## src/rtl/controller_pkg.sv

```systemverilog
// ============================================================================
// Module      : controller_pkg
// Description : Shared state type and default sizing for the multi-channel
//               countdown controller.
// Revision    : 1.0
// ============================================================================
`default_nettype none

package controller_pkg;

    typedef enum logic [1:0] {
        IDLE = 2'd0,
        RUN  = 2'd1,
        DONE = 2'd2
    } ctrl_state_t;

    localparam int BCNTDWN_DEF = 29;
    localparam int QDEPTH_DEF  = 2;

endpackage

`default_nettype wire

```

## src/rtl/controller_chan.sv

```systemverilog
// ============================================================================
// Module      : controller_chan
// Description : One countdown engine: job queue, FSM, counter and sticky flags.
//               The abort port is present only with CONTROLLER_ABORT_EN.
// Revision    : 1.0
// ============================================================================
`default_nettype none

module controller_chan
    import controller_pkg::*;
#(
    parameter int BCNTDWN = BCNTDWN_DEF,
    parameter int QDEPTH  = QDEPTH_DEF
) (
    input  logic               clk,
    input  logic               clr_n,
    input  logic               start,
    input  logic [BCNTDWN-1:0] countdown,
    input  logic               step,
    input  logic               irq_ack,
`ifdef CONTROLLER_ABORT_EN
    input  logic               abort,
`endif
    output logic               full,
    output logic               run,
    output logic               done,
    output logic               irq_pend,
    output logic               ovf
);

    localparam int c_pw = (QDEPTH > 1) ? $clog2(QDEPTH) : 1;
    localparam int c_cw = $clog2(QDEPTH + 1);

    logic [BCNTDWN-1:0] r_mem [QDEPTH];
    logic [c_pw-1:0]    r_wr_ptr;
    logic [c_pw-1:0]    r_rd_ptr;
    logic [c_cw-1:0]    r_count;
    ctrl_state_t        r_state;
    logic [BCNTDWN-1:0] r_counter;

    logic               w_kill;
    logic               w_empty;
    logic               w_push;
    logic               w_drop;
    logic               w_pop;
    logic               w_finish;
    logic               w_set_pend;
    logic [BCNTDWN-1:0] w_head;

`ifdef CONTROLLER_ABORT_EN
    assign w_kill = abort;
`else
    assign w_kill = 1'b0;
`endif

    function automatic logic [c_pw-1:0] ptr_next(input logic [c_pw-1:0] p);
        return (p == c_pw'(QDEPTH - 1)) ? '0 : p + c_pw'(1);
    endfunction

    // full comes from the registered occupancy, so a same-cycle pop never frees a slot for a push
    assign full       = (r_count == c_cw'(QDEPTH));
    assign w_empty    = (r_count == '0);
    assign w_head     = r_mem[r_rd_ptr];
    assign w_push     = start & ~full & ~w_kill;
    assign w_drop     = start & full & ~w_kill;
    assign w_pop      = ~w_empty & ~w_kill & ((r_state == IDLE) | (r_state == DONE));
    assign w_finish   = (r_state == RUN) & ~w_kill & step & (r_counter == BCNTDWN'(1));
    assign w_set_pend = w_finish | (w_pop & (w_head == '0));

    always_ff @(posedge clk) begin
        if (w_push) begin
            r_mem[r_wr_ptr] <= countdown;
        end
    end

    always_ff @(posedge clk or negedge clr_n) begin
        if (!clr_n) begin
            r_wr_ptr <= '0;
            r_rd_ptr <= '0;
            r_count  <= '0;
        end else if (w_kill) begin
            r_wr_ptr <= '0;
            r_rd_ptr <= '0;
            r_count  <= '0;
        end else begin
            if (w_push) begin
                r_wr_ptr <= ptr_next(r_wr_ptr);
            end
            if (w_pop) begin
                r_rd_ptr <= ptr_next(r_rd_ptr);
            end
            r_count <= r_count + c_cw'(w_push) - c_cw'(w_pop);
        end
    end

    always_ff @(posedge clk or negedge clr_n) begin
        if (!clr_n) begin
            r_state   <= IDLE;
            r_counter <= '0;
            run       <= 1'b0;
            done      <= 1'b0;
            irq_pend  <= 1'b0;
            ovf       <= 1'b0;
        end else begin
            done <= 1'b0;
            case (r_state)
                IDLE, DONE: begin
                    if (w_pop) begin
                        // zero-length jobs complete without ever entering RUN
                        if (w_head == '0) begin
                            r_state   <= DONE;
                            r_counter <= '0;
                            run       <= 1'b0;
                            done      <= 1'b1;
                        end else begin
                            r_state   <= RUN;
                            r_counter <= w_head;
                            run       <= 1'b1;
                        end
                    end else begin
                        r_state <= IDLE;
                        run     <= 1'b0;
                    end
                end
                RUN: begin
                    if (w_kill) begin
                        r_state   <= IDLE;
                        r_counter <= '0;
                        run       <= 1'b0;
                    end else if (step) begin
                        if (r_counter == BCNTDWN'(1)) begin
                            r_state   <= DONE;
                            r_counter <= '0;
                            run       <= 1'b0;
                            done      <= 1'b1;
                        end else begin
                            r_counter <= r_counter - BCNTDWN'(1);
                        end
                    end
                end
                default: begin
                    r_state   <= IDLE;
                    r_counter <= '0;
                    run       <= 1'b0;
                end
            endcase

            if (w_set_pend) begin
                irq_pend <= 1'b1;
            end else if (irq_ack) begin
                irq_pend <= 1'b0;
            end

            if (w_drop) begin
                ovf <= 1'b1;
            end else if (irq_ack) begin
                ovf <= 1'b0;
            end
        end
    end

endmodule

`default_nettype wire

```

## src/rtl/controller_mc.sv

```systemverilog
// ============================================================================
// Module      : controller_mc
// Description : NCHAN independent queued countdown engines with a shared,
//               maskable interrupt. Optional abort via CONTROLLER_ABORT_EN.
// Revision    : 1.0
// ============================================================================
`default_nettype none

module controller_mc
    import controller_pkg::*;
#(
    parameter int NCHAN   = 4,
    parameter int BCNTDWN = BCNTDWN_DEF,
    parameter int QDEPTH  = QDEPTH_DEF
) (
    input  logic                     clk,
    input  logic                     clr_n,
    input  logic [NCHAN-1:0]         start,
    input  logic [NCHAN*BCNTDWN-1:0] countdown,
    input  logic [NCHAN-1:0]         step,
    input  logic [NCHAN-1:0]         irq_mask,
    input  logic [NCHAN-1:0]         irq_ack,
`ifdef CONTROLLER_ABORT_EN
    input  logic [NCHAN-1:0]         abort,
`endif
    output logic [NCHAN-1:0]         full,
    output logic [NCHAN-1:0]         run,
    output logic [NCHAN-1:0]         done,
    output logic [NCHAN-1:0]         irq_pend,
    output logic [NCHAN-1:0]         ovf,
    output logic                     irq
);

    generate
        for (genvar gi = 0; gi < NCHAN; gi++) begin : g_chan
            controller_chan #(
                .BCNTDWN (BCNTDWN),
                .QDEPTH  (QDEPTH)
            ) u_chan (
                .clk       (clk),
                .clr_n     (clr_n),
                .start     (start[gi]),
                .countdown (countdown[gi*BCNTDWN +: BCNTDWN]),
                .step      (step[gi]),
                .irq_ack   (irq_ack[gi]),
`ifdef CONTROLLER_ABORT_EN
                .abort     (abort[gi]),
`endif
                .full      (full[gi]),
                .run       (run[gi]),
                .done      (done[gi]),
                .irq_pend  (irq_pend[gi]),
                .ovf       (ovf[gi])
            );
        end
    endgenerate

    always_ff @(posedge clk or negedge clr_n) begin
        if (!clr_n) begin
            irq <= 1'b0;
        end else begin
            irq <= |(irq_pend & irq_mask);
        end
    end

endmodule

`default_nettype wire

```

## config.mk

```make
export PLATFORM = asap7
export DESIGN_NAME = controller_mc
export DESIGN_NICKNAME = d
export VERILOG_FILES = /design/src/rtl/controller_pkg.sv /design/src/rtl/controller_chan.sv /design/src/rtl/controller_mc.sv
export SDC_FILE = /design/constraint.sdc
export NUM_CORES = 1
export LEC_CHECK = 0
export BUFFER_PORTS_ARGS = -buffer_cell BUFx3_ASAP7_75t_R
export CELL_PAD_IN_SITES_DETAIL_PLACEMENT = 1
export CELL_PAD_IN_SITES_GLOBAL_PLACEMENT = 1
export CORE_MARGIN = 1
export CORE_UTILIZATION = 53
export CORNER = TC
export DETAILED_ROUTE_END_ITERATION = 7
export PLACE_DENSITY_LB_ADDON = 0.3
export SYNTH_ARGS = -nofsm -noshare
export SYNTH_HDL_FRONTEND = slang
export SYNTH_SLANG_ARGS = --single-unit
```

## constraint.sdc

```tcl
# times in ps, capacitances in fF
create_clock -name clk -period 555 [get_ports clk]
set_input_delay 111 -clock clk [delete_from_list [all_inputs] [get_ports clk]]
set_output_delay 111 -clock clk [all_outputs]
set_load 2 [all_outputs]
```

==> results_dict.tcl, run 1 <==
set metrics [dict create \
    status "finished, final reports clean" \
    cp.required_ps 627 \
    cts_tree "done" \
    grt_util_all_layers 0.121 \
    grt_overflow_total 0 \
    min_period_over_period 0.778 \
    r2r_setup_slack_ps 123 \
    cts-resized-gates 0 \
    startpoint_type "register" \
    setup_viol 0 \
    portBuffers 154 \
    layoutNonFillerInstCount 2530 \
    yosysUniqueCellTypes 42 \
    dieArea_sq_um 640 \
    ir_worst_vdd_mv 3.28 \
    antenna_cells 0 \
    io_pins 155 \
    clk_pin_slew_worst_paths_ps 19 \
    synthCells 2139 \
    vias 21025 \
    wl_per_cell_um 2.61 \
    max_clock_freq_mhz 2320 \
    synth_area_leader_cell "DFFHQNx1" \
    final.setup.worst_slack_ps 123 \
    ant_nets 0 \
    layout.nets 2475 \
    die_h_um 25.3 \
    dr.pass1.iters 4 \
    first_global_vias 19625 \
    cts_hold_buf 0 \
    synthToLayoutAreaGrowth_pct 8.95 \
    synth-simple-area-share 0.237 \
    cap_violations 0 \
    routed_wl_mm 6.61 \
    reg2reg_depth 9 \
    drive_gt1_frac 0.204 \
    cts_buffer_depth 3 \
    crit_arrival_ps 504 \
    yosysTopAreaCellShare 0.235 \
    synth_fa_ha_area_frac 0 \
    gp_congestion 0.574 \
    row_count 86 \
    netlist_area_sq_um 288 \
    period_needed_ps 432 \
    cp-end-kind "register" \
    clock_sinks 385 \
    drc 0 \
    setup.worst_path.class "reg -> reg" \
    yosys_warnings 1 \
    clock_skew_ps 12.5 \
    yosysSeqAreaShare 0.437 \
    hp-class "in -> async" \
    rr_startpoint "g_chan[2].u_chan.r_state[0]$_DFFE_PN0P_" \
    r2r_end "g_chan[2].u_chan.r_counter[14]$_DFFE_PN0P_" \
    cts-root-buf "BUFx8" \
    synth_area_per_cell_sq_um 0.135 \
    grt_pass1_wl_mm 10.3 \
    synthTopCellsByArea "DFFHQNx1, DFFASRHQNx1, AO21x1, NOR2x1, NAND2x1" \
    p_leak_nw 257 \
    slew_headroom 0.267 \
    synth_compound_area_frac 0.263 \
    slew_viol_final 0 \
    rsz0062_at_grt "false" \
    tightest_slew_ps 235 \
    cts_setup_buffers 0 \
    synth_comb_area_leader "compound AO/OA/AOI/OAI gates" \
    htree_levels 1 \
    core_area_sq_um 540 \
    synth-xor-area-share 0.00334 \
    p_per_area_mw_per_mm2 10500 \
    grt_max_degree 77 \
    die_x_um 25.3 \
    numCtsBuffers 23 \
    start_util 0.532 \
    setup_tns_ps 0 \
    critPathMaxFanout 42 \
    dp_hpwl_mm 4.75 \
    vias_per_cell 8.31 \
    placedCellCount 2488 \
    finalHoldViolations 0 \
    insertion_delay_ps 97 \
    ys_seq_elements 385 \
    drt-initial-drc-count 606 \
    dpl_worst_slack_ps 137 \
]
==> worst max-delay path: stages (launching register included) <==
cell	delay, ps
DFFASRHQNx1	56
BUFx3	41
INVx1	16
BUFx3	33
AND2x2	51
AOI21x1	67
BUFx6f	51
AND3x1	36
OA21x2	21
AO221x1	19
==> cells in the mapped netlist <==
cell / instances
AND2x2: 100
AND3x1: 75
AND4x1: 65
AND4x2: 9
AND5x1: 42
AND5x2: 7
AO21x1: 421
AO21x2: 5
AO221x1: 7
AO221x2: 1
AO222x2: 5
AO22x1: 11
AO22x2: 2
AO32x1: 54
AO32x2: 1
AO33x2: 18
AOI211x1: 4
AOI21x1: 77
AOI22x1: 2
BUFx2: 133
BUFx3: 21
BUFx4f: 3
BUFx6f: 2
DFFASRHQNx1: 153
DFFHQNx1: 232
INVx1: 106
INVx2: 1
INVx3: 3
NAND2x1: 131
NAND2x2: 1
NAND3x1: 2
NOR2x1: 273
OA211x2: 18
OA21x2: 61
OA22x2: 5
OAI21x1: 42
OAI22x1: 11
OR2x2: 10
OR2x6: 1
OR3x1: 17
TIEHIx1: 1
XNOR2x2: 6
==> state kept, by name, summed over array words and instances (netlist names) <==
name and count:
g_chan.u_chan.r_mem 232, g_chan.u_chan.r_counter 116, g_chan.u_chan.r_count 8, g_chan.u_chan.r_state 8, g_chan.u_chan.done 4, g_chan.u_chan.irq_pend 4, g_chan.u_chan.ovf 4, g_chan.u_chan.r_rd_ptr 4
g_chan.u_chan.r_wr_ptr 4, irq 1
==> cells by family after synthesis <==
family                    after synthesis
and+or+nand+nor                       733
AOI/OAI and AO/OA                     745
other                                   1
buffers and inverters                 269
xor gates and xnor gates                6
DFF                                   385
==> worst max-delay path by stage <==
| stage | from | end | slack (ps) | cells after the start |
|---|---|---|---|---|
| 3_5_place_dp | g_chan[2].u_chan.r_state[0]$_DFFE_PN0P_ | g_chan[2].u_chan.r_counter[14]$_DFFE_PN0P_ | 137 | 9 |
| 3_3_place_gp | g_chan[2].u_chan.r_state[0]$_DFFE_PN0P_ | g_chan[2].u_chan.r_counter[14]$_DFFE_PN0P_ | 144 | 9 |
| 4_1_cts | g_chan[2].u_chan.r_state[0]$_DFFE_PN0P_ | g_chan[2].u_chan.r_counter[14]$_DFFE_PN0P_ | 132 | 9 |
| 6_report | g_chan[2].u_chan.r_state[0]$_DFFE_PN0P_ | g_chan[2].u_chan.r_counter[14]$_DFFE_PN0P_ | 123 | 9 |
| 5_1_grt | g_chan[2].u_chan.r_state[0]$_DFFE_PN0P_ | g_chan[2].u_chan.r_counter[14]$_DFFE_PN0P_ | 109 | 9 |
| 2_1_floorplan | g_chan[1].u_chan.r_counter[3]$_DFFE_PN0P_ | g_chan[1].u_chan.r_counter[22]$_DFFE_PN0P_ | 250 | 6 |
==> per-stage QoR <==
step,utilization,power (W),area (sq um),hold WS [ps]
5_1_grt,0.580,0.00339,313,19.5
2_1_floorplan,-,0.00250,294,54.4
4_1_cts,0.580,0.00330,313,24.7
3_3_place_gp,0.562,0.00264,304,56.4
6_report,0.580,0.00329,313,25.5
3_5_place_dp,0.562,0.00267,304,56.6
==> layout make-up <==
class	instances	area, sq um
fillers	3692	227
multi-input cells	1484	145
flip-flops and latches	385	126
repair buffers	184	16.7
clock buffers	32	8.50
tie cells	153	6.69
well taps	172	5.02
inverters	110	4.93
clock inverters	10	1.05
==> layer usage <==
layer	GRT usage	wire length (um)	share of wire	vias up
M7	0	0	0	-
M2	0.292	2520	0.38	11872
M5	0.0177	148	0.022	0
M6	0	0	0	0
M3	0.254	3320	0.50	1199
M1	-	-	-	7795
M4	0.0256	620	0.094	159
==> where the power goes <==
part	internal (W)	total (W)	switching (W)
logic	0.000553	0.00106	0.000502
registers	0.00130	0.00161	0.000310
clock network	0.000330	0.000630	0.000301
==> placed cells by master (no fill, tap or decap), types with 7 or more instances in the layout <==
master / Yosys / layout
AND2x2: 100 / 100
AND3x1: 75 / 75
AND4x1: 65 / 65
AND4x2: 9 / 9
AND5x1: 42 / 42
AND5x2: 7 / 7
AO21x1: 421 / 421
AO221x1: 7 / 7
AO22x1: 11 / 11
AO32x1: 54 / 54
AO33x2: 18 / 18
AOI21x1: 77 / 77
BUFx16f: 0 / 20
BUFx3: 21 / 173
BUFx6f: 2 / 10
DFFASRHQNx1: 153 / 153
DFFHQNx1: 232 / 232
INVx1: 106 / 106
INVx3: 3 / 8
NAND2x1: 131 / 131
NOR2x1: 273 / 273
OA211x2: 18 / 18
OA21x2: 61 / 61
OAI21x1: 42 / 42
OAI22x1: 11 / 11
OR2x2: 10 / 10
OR3x1: 17 / 17
TIEHIx1: 1 / 153
No activity file was read; power rests on OpenSTA's default activity.
==> run 2, diff against run 1 <==
Settings changed: CORE_UTILIZATION 53 to 44.
Clock period 555 ps to 370 ps, I/O delays scaled along.
==> results_dict.tcl, run 2 (synthesis gave the netlist of run 1 again) <==
set metrics [dict create \
    critPathMaxFanout 4 \
    fillCellCount 4311 \
    core_area_sq_um 648 \
    layout_commonest_cell "AO21x1" \
    clock_sinks 385 \
    layout_common_cells "AO21x1, NOR2x1, DFFHQNx1" \
    cap_violations 0 \
    placedCellCount 2578 \
    reg.largest.list "g_chan.u_chan.r_mem: 232 flops, g_chan.u_chan.r_counter: 116 flops" \
    cp-end-kind "primary output" \
    htree_levels 1 \
    cts_hold_buf 119 \
    drt-initial-drc-count 596 \
    grt_use_m3 0.221 \
    gp_congestion 0.577 \
    synthToLayoutAreaGrowth_pct 13.8 \
    row_count 94 \
    first_global_vias 20244 \
    clock_skew_ps 10.7 \
    ant_nets 0 \
    cts_tree "done" \
    rsz0062_at_grt "false" \
    status "finished, final reports clean" \
    setup.worst_path.class "reg -> out" \
    max_flop_register "g_chan.u_chan.r_mem" \
    insertion_delay_ps 96 \
    numCtsBuffers 23 \
    p_leak_nw 272 \
    dp_hpwl_mm 4.97 \
    layout.nets 2621 \
    die_h_um 27.6 \
    drc 0 \
    period_needed_ps 344 \
    multi_input_area_sq_um 145 \
    start_util 0.444 \
    io_pins 155 \
    cts-resized-gates 0 \
    slew_viol_final 0 \
    portBuffers 154 \
    finalHoldViolations 0 \
    vias 21430 \
    largest_reg_flops 232 \
    crit_arrival_ps 270 \
    grt_overflow_total 0 \
    die_x_um 27.6 \
    grtUsagem4 0.0191 \
    p_per_area_mw_per_mm2 15300 \
    cts_buffer_depth 3 \
    seq_area_sq_um 126 \
    grt_max_degree 60 \
    hp-class "in -> reg" \
    drive_gt1_frac 0.250 \
    cp.required_ps 296 \
    antenna_cells 0 \
    setup_viol 0 \
    final_area_sq_um 328 \
    slew_headroom 0.289 \
    tightest_slew_ps 228 \
    startpoint_type "register" \
    p_total_w 0.00500 \
    min_period_over_period 0.929 \
    cts-root-buf "BUFx8" \
    dr.pass1.iters 4 \
    grt_pass1_wl_mm 10.8 \
    clk_pin_slew_worst_paths_ps 18 \
    routed_wl_mm 6.94 \
    ir_worst_vdd_mv 5.43 \
    use_m2 0.263 \
    max_clock_freq_mhz 2910 \
    setup_tns_ps 0 \
    place_area_sq_um 309 \
    dieArea_sq_um 760 \
    layoutNonFillerInstCount 2739 \
    cts_setup_buffers 0 \
    busiest_layer "M2" \
    vias_per_cell 7.82 \
    grt_util_all_layers 0.107 \
    wl_per_cell_um 2.53 \
]
## run 2: changes by cell type in the layout (fill, tap and decap cells not counted), sizes merged
cell / previous run / this run
BUF: 216 / 363
INV: 119 / 117
## run 2: final timing paths
path / endpoint / cells after the start / slack [ps] / from
max: full[2] / 4 / 26 / g_chan[2].u_chan.r_count[1]$_DFF_PN0_
min: g_chan[0].u_chan.ovf$_DFFE_PN0P_ / 3 / 4 / irq_ack[0]
max reg2reg: g_chan[2].u_chan.irq_pend$_DFFE_PN0P_ / 7 / 36 / g_chan[2].u_chan.r_rd_ptr$_DFFE_PN0P_
min reg2reg: g_chan[3].u_chan.r_counter[23]$_DFFE_PN0P_ / 1 / 57 / g_chan[3].u_chan.r_counter[23]$_DFFE_PN0P_
max in group asynchronous: g_chan[2].u_chan.r_counter[8]$_DFFE_PN0P_ / 3 / 254 / clr_n
min in group asynchronous: g_chan[1].u_chan.r_rd_ptr$_DFFE_PN0P_ / 2 / 4 / clr_n
## run 2: worst max-delay path, cell delays in order (launching register included)
cell and delay, ps:
DFFASRHQNx1 70, INVx1 25, NAND2x1 29, INVx1 24, BUFx3 26
## run 2: where the power goes
part | switching [W] | internal, W
sequential | 0.000476 | 0.00194
combinational | 0.000753 | 0.000853
clock | 0.000457 | 0.000515
## run 2: per-layer routing
| metal | routed length, um | vias up | part of all wire |
|---|---|---|---|
| M7 | 0 | - | 0 |
| M6 | 0 | 0 | 0 |
| M5 | 165 | 0 | 0.024 |
| M4 | 529 | 144 | 0.076 |
| M3 | 3440 | 1038 | 0.50 |
| M2 | 2800 | 12162 | 0.40 |
| M1 | - | 8086 | - |
## run 2: layout make-up
| cell class | instances | area share |
|---|---|---|
| Tie cell | 153 | 0.0204 |
| Tap cell | 236 | 0.0210 |
| Clock buffer | 33 | 0.0271 |
| Multi-Input combinational cell | 1484 | 0.443 |
| Timing Repair Buffer | 330 | 0.0873 |
| Clock inverter | 8 | 0.00294 |
| Inverter | 110 | 0.0150 |
| Sequential cell | 385 | 0.384 |
## run 2: stage by stage
step / hold slack [ps] / utilization / worst slack (ps)
after global placement: 56.7 / 0.477 / 49.1
after global routing: 1.13 / 0.505 / 10.7
final: 4.28 / 0.505 / 26.4
after CTS: 0.410 / 0.505 / 20.9
after floorplan: 52.8 / - / 65.1
after detailed placement: 57.1 / 0.477 / 45.4
